--- src/rtl/hazard_stall_ctrl_pkg.sv ---
// rtl/hazard_stall_ctrl_pkg.sv - shared types, defaults and hazard helper for the stall controller
package hazard_stall_ctrl_pkg;

  localparam int DEF_CNT_W   = 16;
  localparam int DEF_TIMEOUT = 64;

  typedef enum logic {
    RUN  = 1'b0,
    WAIT = 1'b1
  } state_t;

  // Pipeline registers load these values when a stage is turned into a NOP.
  localparam logic [31:0] NOP_INSTR = 32'h0000_0000;

  typedef struct packed {
    logic regWrite;
    logic memRead;
    logic memWrite;
    logic memToReg;
    logic branch;
  } ctrl_t;

  localparam ctrl_t BUBBLE_CTRL = '0;

  localparam logic [4:0] REG_ZERO = 5'd0;

  function automatic logic loadUse(input logic memRead, input logic [4:0] exRt,
                                   input logic [4:0] idRs, input logic [4:0] idRt);
    return memRead && (exRt != REG_ZERO) && ((exRt == idRs) || (exRt == idRt));
  endfunction

endpackage

--- src/rtl/hazard_stall_ctrl_sat_counter.sv ---
// rtl/hazard_stall_ctrl_sat_counter.sv - enable-driven counter that sticks at all-ones
module sat_counter #(
  parameter int W = 16
) (
  input  logic         clk,
  input  logic         rstN,
  input  logic         en,
  output logic [W-1:0] count
);

  always_ff @(posedge clk or negedge rstN) begin
    if (!rstN) begin
      count <= '0;
    end else if (en && (count != {W{1'b1}})) begin
      count <= count + W'(1);
    end
  end

endmodule

--- src/rtl/hazard_stall_ctrl.sv ---
// rtl/hazard_stall_ctrl.sv - stall/flush/freeze sequencing and dmem handshake for the 5-stage pipe
module hazard_stall_ctrl
  import hazard_stall_ctrl_pkg::*;
#(
  parameter int CNT_W   = DEF_CNT_W,
  parameter int TIMEOUT = DEF_TIMEOUT
) (
  input  logic             clk_i,
  input  logic             rst_i,
  input  logic [4:0]       IF_ID_RsAddr_i,
  input  logic [4:0]       IF_ID_RtAddr_i,
  input  logic             ID_EX_MemRead_i,
  input  logic [4:0]       ID_EX_RtAddr_i,
  input  logic             Branch_i,
  input  logic             Equal_i,
  input  logic             EX_MEM_MemRead_i,
  input  logic             EX_MEM_MemWrite_i,
  input  logic             dmem_ack_i,
  output logic             PC_Write_o,
  output logic             IF_ID_Write_o,
  output logic             IF_ID_Flush_o,
  output logic             ID_EX_Bubble_o,
  output logic             Pipe_Freeze_o,
  output logic             MEM_WB_Bubble_o,
  output logic             dmem_req_o,
  output logic             mem_err_o,
  output logic [CNT_W-1:0] lu_cnt_o,
  output logic [CNT_W-1:0] mw_cnt_o,
  output logic [CNT_W-1:0] fl_cnt_o
);

  state_t           state;
  logic [CNT_W-1:0] waitCnt;
  logic [CNT_W-1:0] nextCnt;
  logic             released;
  logic             memErr;

  logic memop;
  logic lu;
  logic taken;
  logic freeze;
  logic luStall;
  logic flush;

  assign memop = EX_MEM_MemRead_i | EX_MEM_MemWrite_i;
  assign lu    = loadUse(ID_EX_MemRead_i, ID_EX_RtAddr_i, IF_ID_RsAddr_i, IF_ID_RtAddr_i);
  assign taken = Branch_i & Equal_i;

  // After a timeout the stuck access is abandoned: one cycle with no freeze lets it drain.
  assign freeze  = rst_i & memop & ~dmem_ack_i & ~released;
  assign luStall = rst_i & lu & ~freeze;
  assign flush   = rst_i & taken & ~freeze & ~lu;

  assign nextCnt = (state == WAIT) ? waitCnt + CNT_W'(1) : '0;

  always_ff @(posedge clk_i or negedge rst_i) begin
    if (!rst_i) begin
      state    <= RUN;
      waitCnt  <= '0;
      released <= 1'b0;
      memErr   <= 1'b0;
    end else begin
      released <= 1'b0;
      if (freeze) begin
        if (nextCnt == CNT_W'(TIMEOUT - 1)) begin
          state    <= RUN;
          waitCnt  <= '0;
          memErr   <= 1'b1;
          released <= 1'b1;
        end else begin
          state   <= WAIT;
          waitCnt <= nextCnt;
        end
      end else begin
        state <= RUN;
      end
    end
  end

  assign PC_Write_o      = ~freeze & ~luStall;
  assign IF_ID_Write_o   = ~freeze & ~luStall;
  assign IF_ID_Flush_o   = flush;
  assign ID_EX_Bubble_o  = luStall;
  assign Pipe_Freeze_o   = freeze;
  assign MEM_WB_Bubble_o = freeze;
  assign dmem_req_o      = rst_i & ((state == WAIT) | memop);
  assign mem_err_o       = memErr;

  sat_counter #(.W(CNT_W)) luCounter (
    .clk   (clk_i),
    .rstN  (rst_i),
    .en    (luStall),
    .count (lu_cnt_o)
  );

  sat_counter #(.W(CNT_W)) mwCounter (
    .clk   (clk_i),
    .rstN  (rst_i),
    .en    (freeze),
    .count (mw_cnt_o)
  );

  sat_counter #(.W(CNT_W)) flCounter (
    .clk   (clk_i),
    .rstN  (rst_i),
    .en    (flush),
    .count (fl_cnt_o)
  );

endmodule

--- config.mk ---
export PLATFORM = asap7
export DESIGN_NAME = hazard_stall_ctrl
export DESIGN_NICKNAME = d
export VERILOG_FILES = /design/src/rtl/hazard_stall_ctrl_pkg.sv /design/src/rtl/hazard_stall_ctrl_sat_counter.sv /design/src/rtl/hazard_stall_ctrl.sv
export SDC_FILE = /design/constraint.sdc
export NUM_CORES = 1
export LEC_CHECK = 0
export ABC_AREA = 1
export BUFFER_PORTS_ARGS = -buffer_cell BUFx2_ASAP7_75t_R
export CAP_MARGIN = 20
export CORE_AREA = 2.5 2.5 17.6 17.8
export CORNER = BC
export DETAILED_ROUTE_END_ITERATION = 8
export DIE_AREA = 0 0 20.1 20.3
export PLACE_DENSITY = 0.55
export SETUP_SLACK_MARGIN = 10.0
export SLEW_MARGIN = 0
export SYNTH_ARGS = -nofsm -noshare
export SYNTH_HDL_FRONTEND = slang
export SYNTH_SLANG_ARGS = --single-unit
export TNS_END_PERCENT = 5
--- constraint.sdc ---
# times in ps, capacitances in fF
create_clock -name clk_i -period 558 [get_ports clk_i]
set_clock_uncertainty 20 [all_clocks]
set_input_delay 111.6 -clock clk_i [delete_from_list [all_inputs] [get_ports clk_i]]
set_output_delay 111.6 -clock clk_i [all_outputs]
set_load 0.5 [all_outputs]
; Word level (Yosys, flattened, before mapping)
; Cells that the tools add are included.
[word_totals]
register_bits = 67
wordCells = 49
in_bits = 23
[op_classes]
n_eq_ne = 6
mux = 6
reduce_logical = 8
addsub = 4
bitwise = 18
[ops]
columns = op, n
row1 = 16-bit by 1-bit adder with 16-bit output (second input constant), 4
row2 = 16-bit != test (second input constant), 3
row3 = 16-bit two-way mux, 2
row4 = 16-bit by 6-bit == test with 1-bit output (second input constant), 1
row5 = 1-bit bitwise AND, 11
row6 = 5-bit == test, 2
row7 = 1-bit logical AND, 5
row8 = 1-bit inverter, 5
row9 = 5-bit nonzero test, 1
row10 = 1-bit two-way mux, 4
row11 = 1-bit OR, 2
row12 = 2-bit AND reduction, 1
row13 = 1-bit logical OR, 1

; Longest topological paths before layout
; Gate-level depths: netlist (run 1).
[depth]
depth_word = 8
depth_mapped = 12
mapped_depth_nobuf = 11

; Cells and area by module
; From an unflattened synthesis (run 1), not the netlist that was laid out.
[hier_totals]
hier_cells = 562
hier_area_um2 = 74.387
[by_module_without_submodules]
columns = mod, n_inst, area_per_inst_um2, cells_each
row1 = sat_counter, 3, 16.665, 124
row2 = hazard_stall_ctrl, 1, 24.392, 190

; Worst setup path after synthesis (run 1)
; OpenSTA, ideal clock, no wires.
[synth_path]
path_type = input-to-output
startpoint = in IF_ID_RsAddr_i[4]
endpoint = out PC_Write_o
required_time_ps = 426.4
n_path_buf = 1
setup_slack_ps = 213.6
arrival_time_ps = 212.8
cell_stages = 7
path_cell_list = XOR2x2 > NOR2x1 > NAND3x1 > AOI21x1 > NAND2x1 > AND2x2 > BUFx2
[synth_between]
elab_chain_len = 7
[synth_rtl]
columns = item, line_no
row1 = start: declaration, hazard_stall_ctrl.sv:10  ; input logic [4:0] IF_ID_RsAddr_i,
row2 = 5-bit == test, hazard_stall_ctrl_pkg.sv:29  ; return memRead && (exRt != REG_ZERO) && ((exRt == idRs) || (exRt == idRt));
row3 = 1-bit logical OR, hazard_stall_ctrl_pkg.sv:29
row4 = 1-bit logical AND, hazard_stall_ctrl_pkg.sv:29
row5 = 1-bit bitwise AND (2 in series), hazard_stall_ctrl.sv:51  ; assign luStall = rst_i & lu & ~freeze;
row6 = 1-bit inverter, --
row7 = 1-bit bitwise AND, --
row8 = end: declaration, hazard_stall_ctrl.sv:19  ; output logic PC_Write_o,
; Every way passes these cells.

; Worst setup path in the final report (run 1)
[layout_path]
startpoint = in rst_i
endpoint = out IF_ID_Flush_o
[layout_between]
elab_chain_len = 6
word_cells_on_any_way = 7
cone_classes = 7 x bitwise
[layout_rtl]
columns = item, line_no
row1 = start: declaration, hazard_stall_ctrl.sv:9  ; input logic rst_i,
row2 = 1-bit bitwise AND (3 in series), hazard_stall_ctrl.sv:50  ; assign freeze = rst_i & memop & ~dmem_ack_i & ~released;
row3 = 1-bit inverter, hazard_stall_ctrl.sv:52  ; assign flush = rst_i & taken & ~freeze & ~lu;
row4 = 1-bit bitwise AND (*) (2 in series), hazard_stall_ctrl.sv:52
row5 = end: declaration, hazard_stall_ctrl.sv:21  ; output logic IF_ID_Flush_o,
; Mark *: on every way between the ends. The rest lies on a longest branch, timed or not.

==> flow_summary.json, run 1 <==
{
  "fin_crit_ps": 428,
  "synth.distinct_cells": 37,
  "die_x_um": 20.1,
  "async_flop_share_pct": 100,
  "cts_tree": "built",
  "yosysWarnings": 1,
  "syn2layout_area_growth_pct": 17.4,
  "final_cells": 773,
  "clock_path_buffers": 2,
  "dieArea_um2": 408,
  "synthTopCellsByCount": "INVx1 (73), DFFASRHQNx1 (67), NOR2x1 (66)",
  "power.density_mw_per_mm2": 5410,
  "drt_iter0_drc": 104,
  "seq_area_frac_synth_pct": 35.6,
  "start_util_pct": 32.0,
  "synth_top_cell_area_share_pct": 35.6,
  "htreeDepth": 3,
  "yosysMostFrequentCell": "INVx1",
  "finalHoldViolCount": 0,
  "cts_buffers": 9,
  "peakVddDrop_mv": 1.41,
  "routedWlPerCell_um": 1.92,
  "synthCells": 516,
  "drt_first_pass_iters": 3,
  "synth_area_um2": 71.4,
  "ctsResizeCount": 0,
  "tns_ps": 0,
  "hold_path_class": "reg -> reg",
  "start_kind": "primary input",
  "vias": 4642,
  "postCtsHoldBufs": 0,
  "slew_headroom_pct": 36.6,
  "synth_area_leaders": "DFFASRHQNx1 (36%), OAI21x1 (9.3%), NOR2x1 (8.1%)",
  "ioPinCount": 79,
  "yosys_register_bits": 67,
  "slew_violations": 0,
  "worstSetupPathType": "in -> out",
  "dpl.hpwl_um": 1180,
  "status": "finished, final reports clean",
  "ys.flop_type": "DFFASRHQNx1",
  "clock-sinks": 67,
  "total_leakage_power_uw": 0.0439,
  "drcViolationCount": 0,
  "synth_top_area_cell": "DFFASRHQNx1",
  "clk_pin_slew_worst_paths_ps": 16,
  "portBuffers": 78,
  "grt_max_degree": 48,
  "grt_overflow_total": 0,
  "worstSetupEndpointType": "output pin",
  "dp.cells": 757,
  "cp.arrival_ps": 297,
  "worst_pin_slew_ps": 203,
  "max_freq_mhz": 2330,
  "viasPerCell": 6.01,
  "setup-violations-final": 0,
  "drive_gt1_share_pct": 32.6,
  "cts_root_buffer": "BUFx4",
  "grt_pass1_wl_um": 2360,
  "max_cap_violations": 0,
  "cts_setup_buffers": 0,
  "required_ps": 426,
  "synth.avg_cell_area_um2": 0.138,
  "drt-total-wl_um": 1480,
  "finalCritPeriodShare_pct": 76.8,
  "dieHeight_um": 20.3,
  "num_rows": 55,
  "core-area_um2": 223,
  "nNetsFinal": 681,
  "gr-usage-all-layers_pct": 4.49,
  "finalCoreUtilization_pct": 37.6,
  "ant_nets": 0,
  "rsz0062_at_grt": "no",
  "clkLatencyLatePin_ps": 47,
  "path_max_fanout": 25,
  "grt_pass1_vias": 4547,
  "routabilityCongestion": 0.522,
  "antenna_cells": 0
}
==> power by group <==
group	switching [uW]	leakage [uW]	internal, uW
logic	67.4	0.0353	65.5
clock network	68.2	0.00162	82.9
registers	27.2	0.00700	142
total	163	0.0439	290
==> layout make-up <==
| type | count | area, um2 |
|---|---|---|
| fillers | 1127 | 139 |
| multi-input cells | 349 | 40.4 |
| flip-flops and latches | 67 | 25.4 |
| repair buffers | 80 | 5.92 |
| inverters | 84 | 3.91 |
| well taps | 110 | 3.21 |
| tie cells | 67 | 2.93 |
| clock buffers | 14 | 1.81 |
| clock inverters | 2 | 0.175 |
==> flip-flops by register name, summed over array words and instances (netlist names) <==
name / cells
flCounter.count: 16
luCounter.count: 16
mwCounter.count: 16
waitCnt: 16
mem_err_o: 1
released: 1
state: 1
==> metal layers <==
layer / up-vias / track usage (%) / wire (um)
M6: 0 / 0 / 0
M1: 1821 / - / -
M3: 177 / 8.99 / 720
M5: 0 / 1.22 / 50
M7: - / 0 / 0
M4: 61 / 2.34 / 145
M2: 2583 / 9.33 / 565
==> placed cells by master, fill, tap and decap left out, drive strengths merged, types with 3 or more instances in the layout <==
| cell | count |
|---|---|
| AND2 | 21 |
| AND3 | 8 |
| AO21 | 13 |
| AOI21 | 26 |
| BUF | 94 |
| DFFASRHQN | 67 |
| INV | 86 |
| NAND2 | 58 |
| NAND3 | 17 |
| NOR2 | 82 |
| NOR3 | 8 |
| OA21 | 6 |
| OAI21 | 57 |
| OR2 | 3 |
| OR4 | 5 |
| TIEHI | 67 |
| XNOR2 | 5 |
| XOR2 | 35 |
==> cell families (layout without fill, tap and decap cells) <==
logic type / after synthesis / after routing / share of synthesized area, %
buffers and inverters: 99 / 180 / 7.68
DFF: 67 / 67 / 35.6
AOI/OAI and AO/OA: 106 / 106 / 16.9
xor gates and xnor gates: 40 / 40 / 8.99
and+or+nand+nor: 203 / 203 / 30.8
other: 1 / 67 / 0.0613
==> per-stage QoR <==
| step | instance area (um2) | power (uW) | worst slack [ps] | hold slack [ps] |
|---|---|---|---|---|
| after floorplan | 74.3 | 275 | 214 | 15.8 |
| after global placement | 81.8 | 306 | 124 | 17.6 |
| after detailed placement | 81.8 | 308 | 123 | 17.4 |
| after CTS | 83.8 | 459 | 123 | 17.6 |
| after global routing | 83.8 | 471 | 115 | 18.8 |
| final | 83.8 | 453 | 130 | 17.3 |
==> worst max-delay path: stages <==
cell     delay, ps
BUFx2           34
OA211x2         49
NAND2x2         26
NAND2x1         11
NOR2x1          32
BUFx2           23
==> path summary, 6_finish.rpt <==
| kind | startpoint | to | slack, ps | depth (start not counted) |
|---|---|---|---|---|
| setup / recovery | rst_i | IF_ID_Flush_o | 130 | 6 |
| hold / removal | mem_err_o | mem_err_o | 17 | 1 |
| setup reg to reg | luCounter.count[0] | luCounter.count[0] | 224 | 10 |
| hold reg to reg | mem_err_o | mem_err_o | 17 | 1 |
| max in group asynchronous | rst_i | mwCounter.count[5] | 391 | 2 |
| min in group asynchronous | rst_i | luCounter.count[11] | 51 | 1 |
Note: power is estimated with default switching activity, not from simulation.
==> run 2, diff against run 1 <==
==> constraint.sdc (replaced) <==
# times in ps, capacitances in fF
create_clock -name clk_i -period 420 [get_ports clk_i]
set_clock_uncertainty 20 [all_clocks]
set_input_delay 84 -clock clk_i [delete_from_list [all_inputs] [get_ports clk_i]]
set_output_delay 84 -clock clk_i [all_outputs]
set_load 0.5 [all_outputs]
==> flow_summary.json, run 2 (synthesis results as in run 1) <==
{
  "setup-violations-final": 0,
  "viasPerCell": 6.02,
  "max_cap_violations": 0,
  "final_cell_area_um2": 83.4,
  "worstSetupPathType": "in -> out",
  "grt_overflow_total": 0,
  "dieArea_um2": 408,
  "pre_cts_ws_ps": 78.7,
  "tns_ps": 0,
  "grt_pass1_wl_um": 2350,
  "gr-usage-all-layers_pct": 4.47,
  "layout_common_cells": "BUFx2 (80), INVx1 (73), DFFASRHQNx1 (67), TIEHIx1 (67), NOR2x1 (66)",
  "path_max_fanout": 15,
  "wl_m4_um": 136,
  "clock_path_buffers": 2,
  "ctsResizeCount": 0,
  "total_leakage_power_uw": 0.0436,
  "cts_root_buffer": "BUFx4",
  "fillers": 1131,
  "finalHoldViolCount": 0,
  "dpl_cell_area_um2": 82.0,
  "routabilityCongestion": 0.535,
  "ioPinCount": 79,
  "portBuffers": 78,
  "nNetsFinal": 683,
  "postCtsHoldBufs": 0,
  "slew_violations": 0,
  "drt_first_pass_iters": 4,
  "syn2layout_area_growth_pct": 16.8,
  "htreeDepth": 3,
  "setup_ws_ps": 78.3,
  "wl_m2_um": 562,
  "start_kind": "primary input",
  "vias": 4657,
  "slowest_delay_ps": 32,
  "die_x_um": 20.1,
  "required_ps": 316,
  "crit_chain": "BUFx2, OA211x2, NAND2x2, NAND2x1, NOR2x1, BUFx2",
  "cts_tree": "built",
  "drt_iter0_drc": 100,
  "antenna_cells": 0,
  "dieHeight_um": 20.3,
  "hold_path_class": "in -> async",
  "grt_pass1_vias": 4532,
  "max_freq_mhz": 2930,
  "clk_pin_slew_worst_paths_ps": 16,
  "peakVddDrop_mv": 1.67,
  "cp.arrival_ps": 238,
  "power.density_mw_per_mm2": 6700,
  "num_rows": 55,
  "cts_buffers": 9,
  "drt-total-wl_um": 1470,
  "start_util_pct": 32.0,
  "fin_crit_ps": 342,
  "worst_pin_slew_ps": 113,
  "worstSetupEndpointType": "output pin",
  "drcViolationCount": 0,
  "finalCritPeriodShare_pct": 81.4,
  "clkLatencyLatePin_ps": 47,
  "core-area_um2": 223,
  "dr_wl_m3_um": 711,
  "cp_slowest_cell": "OA211x2",
  "drive_gt1_share_pct": 32.6,
  "slew_headroom_pct": 64.7,
  "final_common_cell": "BUFx2",
  "rsz0062_at_grt": "no",
  "cts_setup_buffers": 0,
  "status": "finished, final reports clean",
  "crit_top_cell": "BUFx2",
  "grt_max_degree": 46,
  "ant_nets": 0,
  "routedWlPerCell_um": 1.91,
  "dpl.hpwl_um": 1180,
  "power_uw": 558,
  "clock-sinks": 67
}
-- run 2: changes by cell type in the layout (fill, tap and decap cells not counted) --
| cell | previous run | this run |
|---|---|---|
| BUFx12 | 2 | 0 |
| BUFx2 | 79 | 80 |
| BUFx3 | 1 | 3 |
| BUFx8 | 2 | 1 |
| INVx3 | 1 | 2 |
| INVx4 | 4 | 3 |
-- run 2: metal layers --
metal	vias to the layer above	part of all wire (%)	GRT usage, %
M7	-	0	0
M6	0	0	0
M5	0	4.3	1.46
M4	61	9.2	2.12
M3	201	48	8.77
M2	2572	38	9.47
M1	1823	-	-
-- run 2: cell type report --
cell class                      instances  area, um2  area share, %
Multi-Input combinational cell        349       40.4           48.5
Tap cell                              110       3.21           3.85
Clock buffer                           12       1.24           1.49
Inverter                               84       3.91           4.69
Tie cell                               67       2.93           3.51
Sequential cell                        67       25.4           30.5
Clock inverter                          2      0.160          0.192
Timing Repair Buffer                   82       6.09           7.31
-- run 2: power by group --
group	switching (uW)	leakage, uW	internal, uW
sequential	36.0	0.00700	189
combinational	90.2	0.0356	87.1
clock	85.9	0.00104	70.5
total	212	0.0436	346
-- run 2: final timing paths --
path,startpoint,end,slack [ps],depth (start not counted)
max in group asynchronous,rst_i,waitCnt[12],298,2
worst max-delay path,rst_i,IF_ID_Flush_o,78,6
worst min-delay path,rst_i,luCounter.count[8],10,1
worst min register to register,mem_err_o,mem_err_o,17,1
min in group clk_i,mem_err_o,mem_err_o,17,1
worst max register to register,luCounter.count[0],luCounter.count[12],120,12
-- run 2: worst max-delay path, delay by kind of cell --
family	cells	cell delay (ps)
AO/OA/AOI/OAI	1	32
buffers and inverters	2	41
AND/OR/NAND/NOR	3	70
-- run 2: stage by stage --
stage / hold slack [ps] / instances / utilization, %
final: 10.5 / 773 / 37.4
after floorplan: 15.8 / 582 / -
after detailed placement: 17.6 / 759 / 36.8
after CTS: 8.58 / 773 / 37.4
after global routing: 7.33 / 773 / 37.4
after global placement: 17.5 / 759 / 36.8
==> run 3, diff against run 2 <==
==> constraint.sdc (replaced) <==
# times in ps, capacitances in fF
create_clock -name clk_i -period 330 [get_ports clk_i]
set_clock_uncertainty 20 [all_clocks]
set_input_delay 66 -clock clk_i [delete_from_list [all_inputs] [get_ports clk_i]]
set_output_delay 66 -clock clk_i [all_outputs]
set_load 0.5 [all_outputs]
==> flow_summary.json, run 3 (synthesis results as in run 1) <==
{
  "switching_share_pct": 37.4,
  "drt-total-wl_um": 1500,
  "nNetsFinal": 686,
  "drcViolationCount": 0,
  "hold_path_class": "in -> async",
  "worstSetupEndpointType": "output pin",
  "r2r_setup_slack_ps": 44,
  "finalHoldViolCount": 0,
  "slew_violations": 0,
  "routedWlPerCell_um": 1.93,
  "drt_iter0_drc": 105,
  "clk_pin_slew_worst_paths_ps": 16,
  "cts_buffers": 9,
  "crit_path_start": "ID_EX_RtAddr_i[4]",
  "routabilityCongestion": 0.526,
  "cts_setup_buffers": 0,
  "cts_root_buffer": "BUFx4",
  "start_util_pct": 32.0,
  "max_freq_mhz": 3420,
  "crit_buf_inv": 2,
  "die_x_um": 20.1,
  "fin_crit_ps": 293,
  "ioPinCount": 79,
  "path_max_fanout": 12,
  "grt_overflow_total": 0,
  "htreeDepth": 3,
  "finalCritPeriodShare_pct": 88.6,
  "max_cap_violations": 0,
  "core-area_um2": 223,
  "ctsResizeCount": 0,
  "antenna_cells": 0,
  "portBuffers": 78,
  "peakVddDrop_mv": 2.62,
  "rsz0062_at_grt": "no",
  "worst_pin_slew_ps": 136,
  "final_cell_area_um2": 84.0,
  "tns_ps": 0,
  "clock_path_buffers": 2,
  "start_kind": "primary input",
  "crit_family": "simple AND/OR/NAND/NOR gates",
  "drt_first_pass_iters": 4,
  "dpl_cell_area_um2": 82.2,
  "timing.rr.end": "luCounter.count[3]",
  "cp_slowest_cell": "NOR2x1",
  "clockPowerShare_pct": 30.9,
  "ant_nets": 0,
  "syn2layout_area_growth_pct": 17.7,
  "grt_max_degree": 57,
  "total_leakage_power_uw": 0.0443,
  "num_rows": 55,
  "layout_common_cells": "BUFx2 (80), INVx1 (73), DFFASRHQNx1 (67), TIEHIx1 (67), NOR2x1 (66)",
  "required_ps": 244,
  "final_common_cell": "BUFx2",
  "dieHeight_um": 20.3,
  "drive_gt1_share_pct": 33.1,
  "viasPerCell": 6.01,
  "clkLatencyLatePin_ps": 47,
  "dpl.hpwl_um": 1190,
  "slowest_delay_ps": 33,
  "endpoint": "IF_ID_Flush_o",
  "worst-path-stages": 7,
  "power_frac_seq_pct": 38.5,
  "slew_headroom_pct": 57.5,
  "worstSetupPathType": "in -> out",
  "grt_pass1_vias": 4656,
  "timing.rr.start": "luCounter.count[0]",
  "grt_pass1_wl_um": 2380,
  "p_int_uw": 463,
  "postCtsHoldBufs": 0,
  "crit_chain": "BUFx2, XOR2x2, NOR2x1, NAND3x1, AOI21x1, NOR2x1, BUFx2",
  "setup-violations-final": 0,
  "power.density_mw_per_mm2": 8810,
  "vias": 4673,
  "cp.arrival_ps": 207,
  "switchingPower_uw": 277,
  "clock-sinks": 67,
  "reg2regPathDepth": 12,
  "gr-usage-all-layers_pct": 4.53,
  "cts_tree": "built",
  "dieArea_um2": 408,
  "p_comb_share_pct": 30.6,
  "status": "finished, final reports clean"
}
-- run 3: cell types whose count changed in the layout (fill, tap and decap cells not counted), sizes merged --
cell	change
INV	+1
BUF	+4
-- run 3: how the worst min path moves through the flow --
stage | start | end
floorplan | mem_err_o | mem_err_o
global placement | mem_err_o | mem_err_o
detailed placement | mem_err_o | mem_err_o
CTS | rst_i | mem_err_o
global route | rst_i | released
finish | rst_i | released
-- run 3: worst register-to-register path: cells and delay by family (launching register included) --
kind            cells  stage delay, ps
simple gates        9             115
compound gates      1              37
flops               1              59
buf+inv             2              41
-- run 3: final cells by class --
cell class	instances	area, um2
Fill cell	1082	139
Clock inverter	3	0.248
Tap cell	110	3.21
Clock buffer	13	1.47
Timing Repair Buffer	85	6.36
Multi-Input combinational cell	349	40.4
Tie cell	67	2.93
Sequential cell	67	25.4
Inverter	84	3.91
-- run 3: per-stage QoR --
step	setup WS (ps)	instances	util (%)	power [uW]	hold slack (ps)
after floorplan	76.8	582	-	464	15.8
after global placement	36.3	762	36.9	519	17.7
after detailed placement	31.2	762	36.9	521	17.8
after CTS	35.9	778	37.7	751	10.7
after global routing	28.6	778	37.7	773	9.76
final	37.5	778	37.7	739	13.3
-- run 3: per-layer routing --
metal,track usage (%),routed length [um],up-vias
M7,0,0,-
M6,0,0,0
M5,1.64,77,0
M4,2.48,156,66
M3,8.80,710,194
M2,9.27,554,2581
M1,-,-,1832
-- run 3: power by group through the flow --
stage,Combinational [uW],Sequential [uW],Clock [uW]
6_report,226,284,229
2_1_floorplan,181,283,0
4_1_cts,231,285,235
3_5_place_dp,230,291,0
3_3_place_gp,229,290,0
5_1_grt,241,287,246
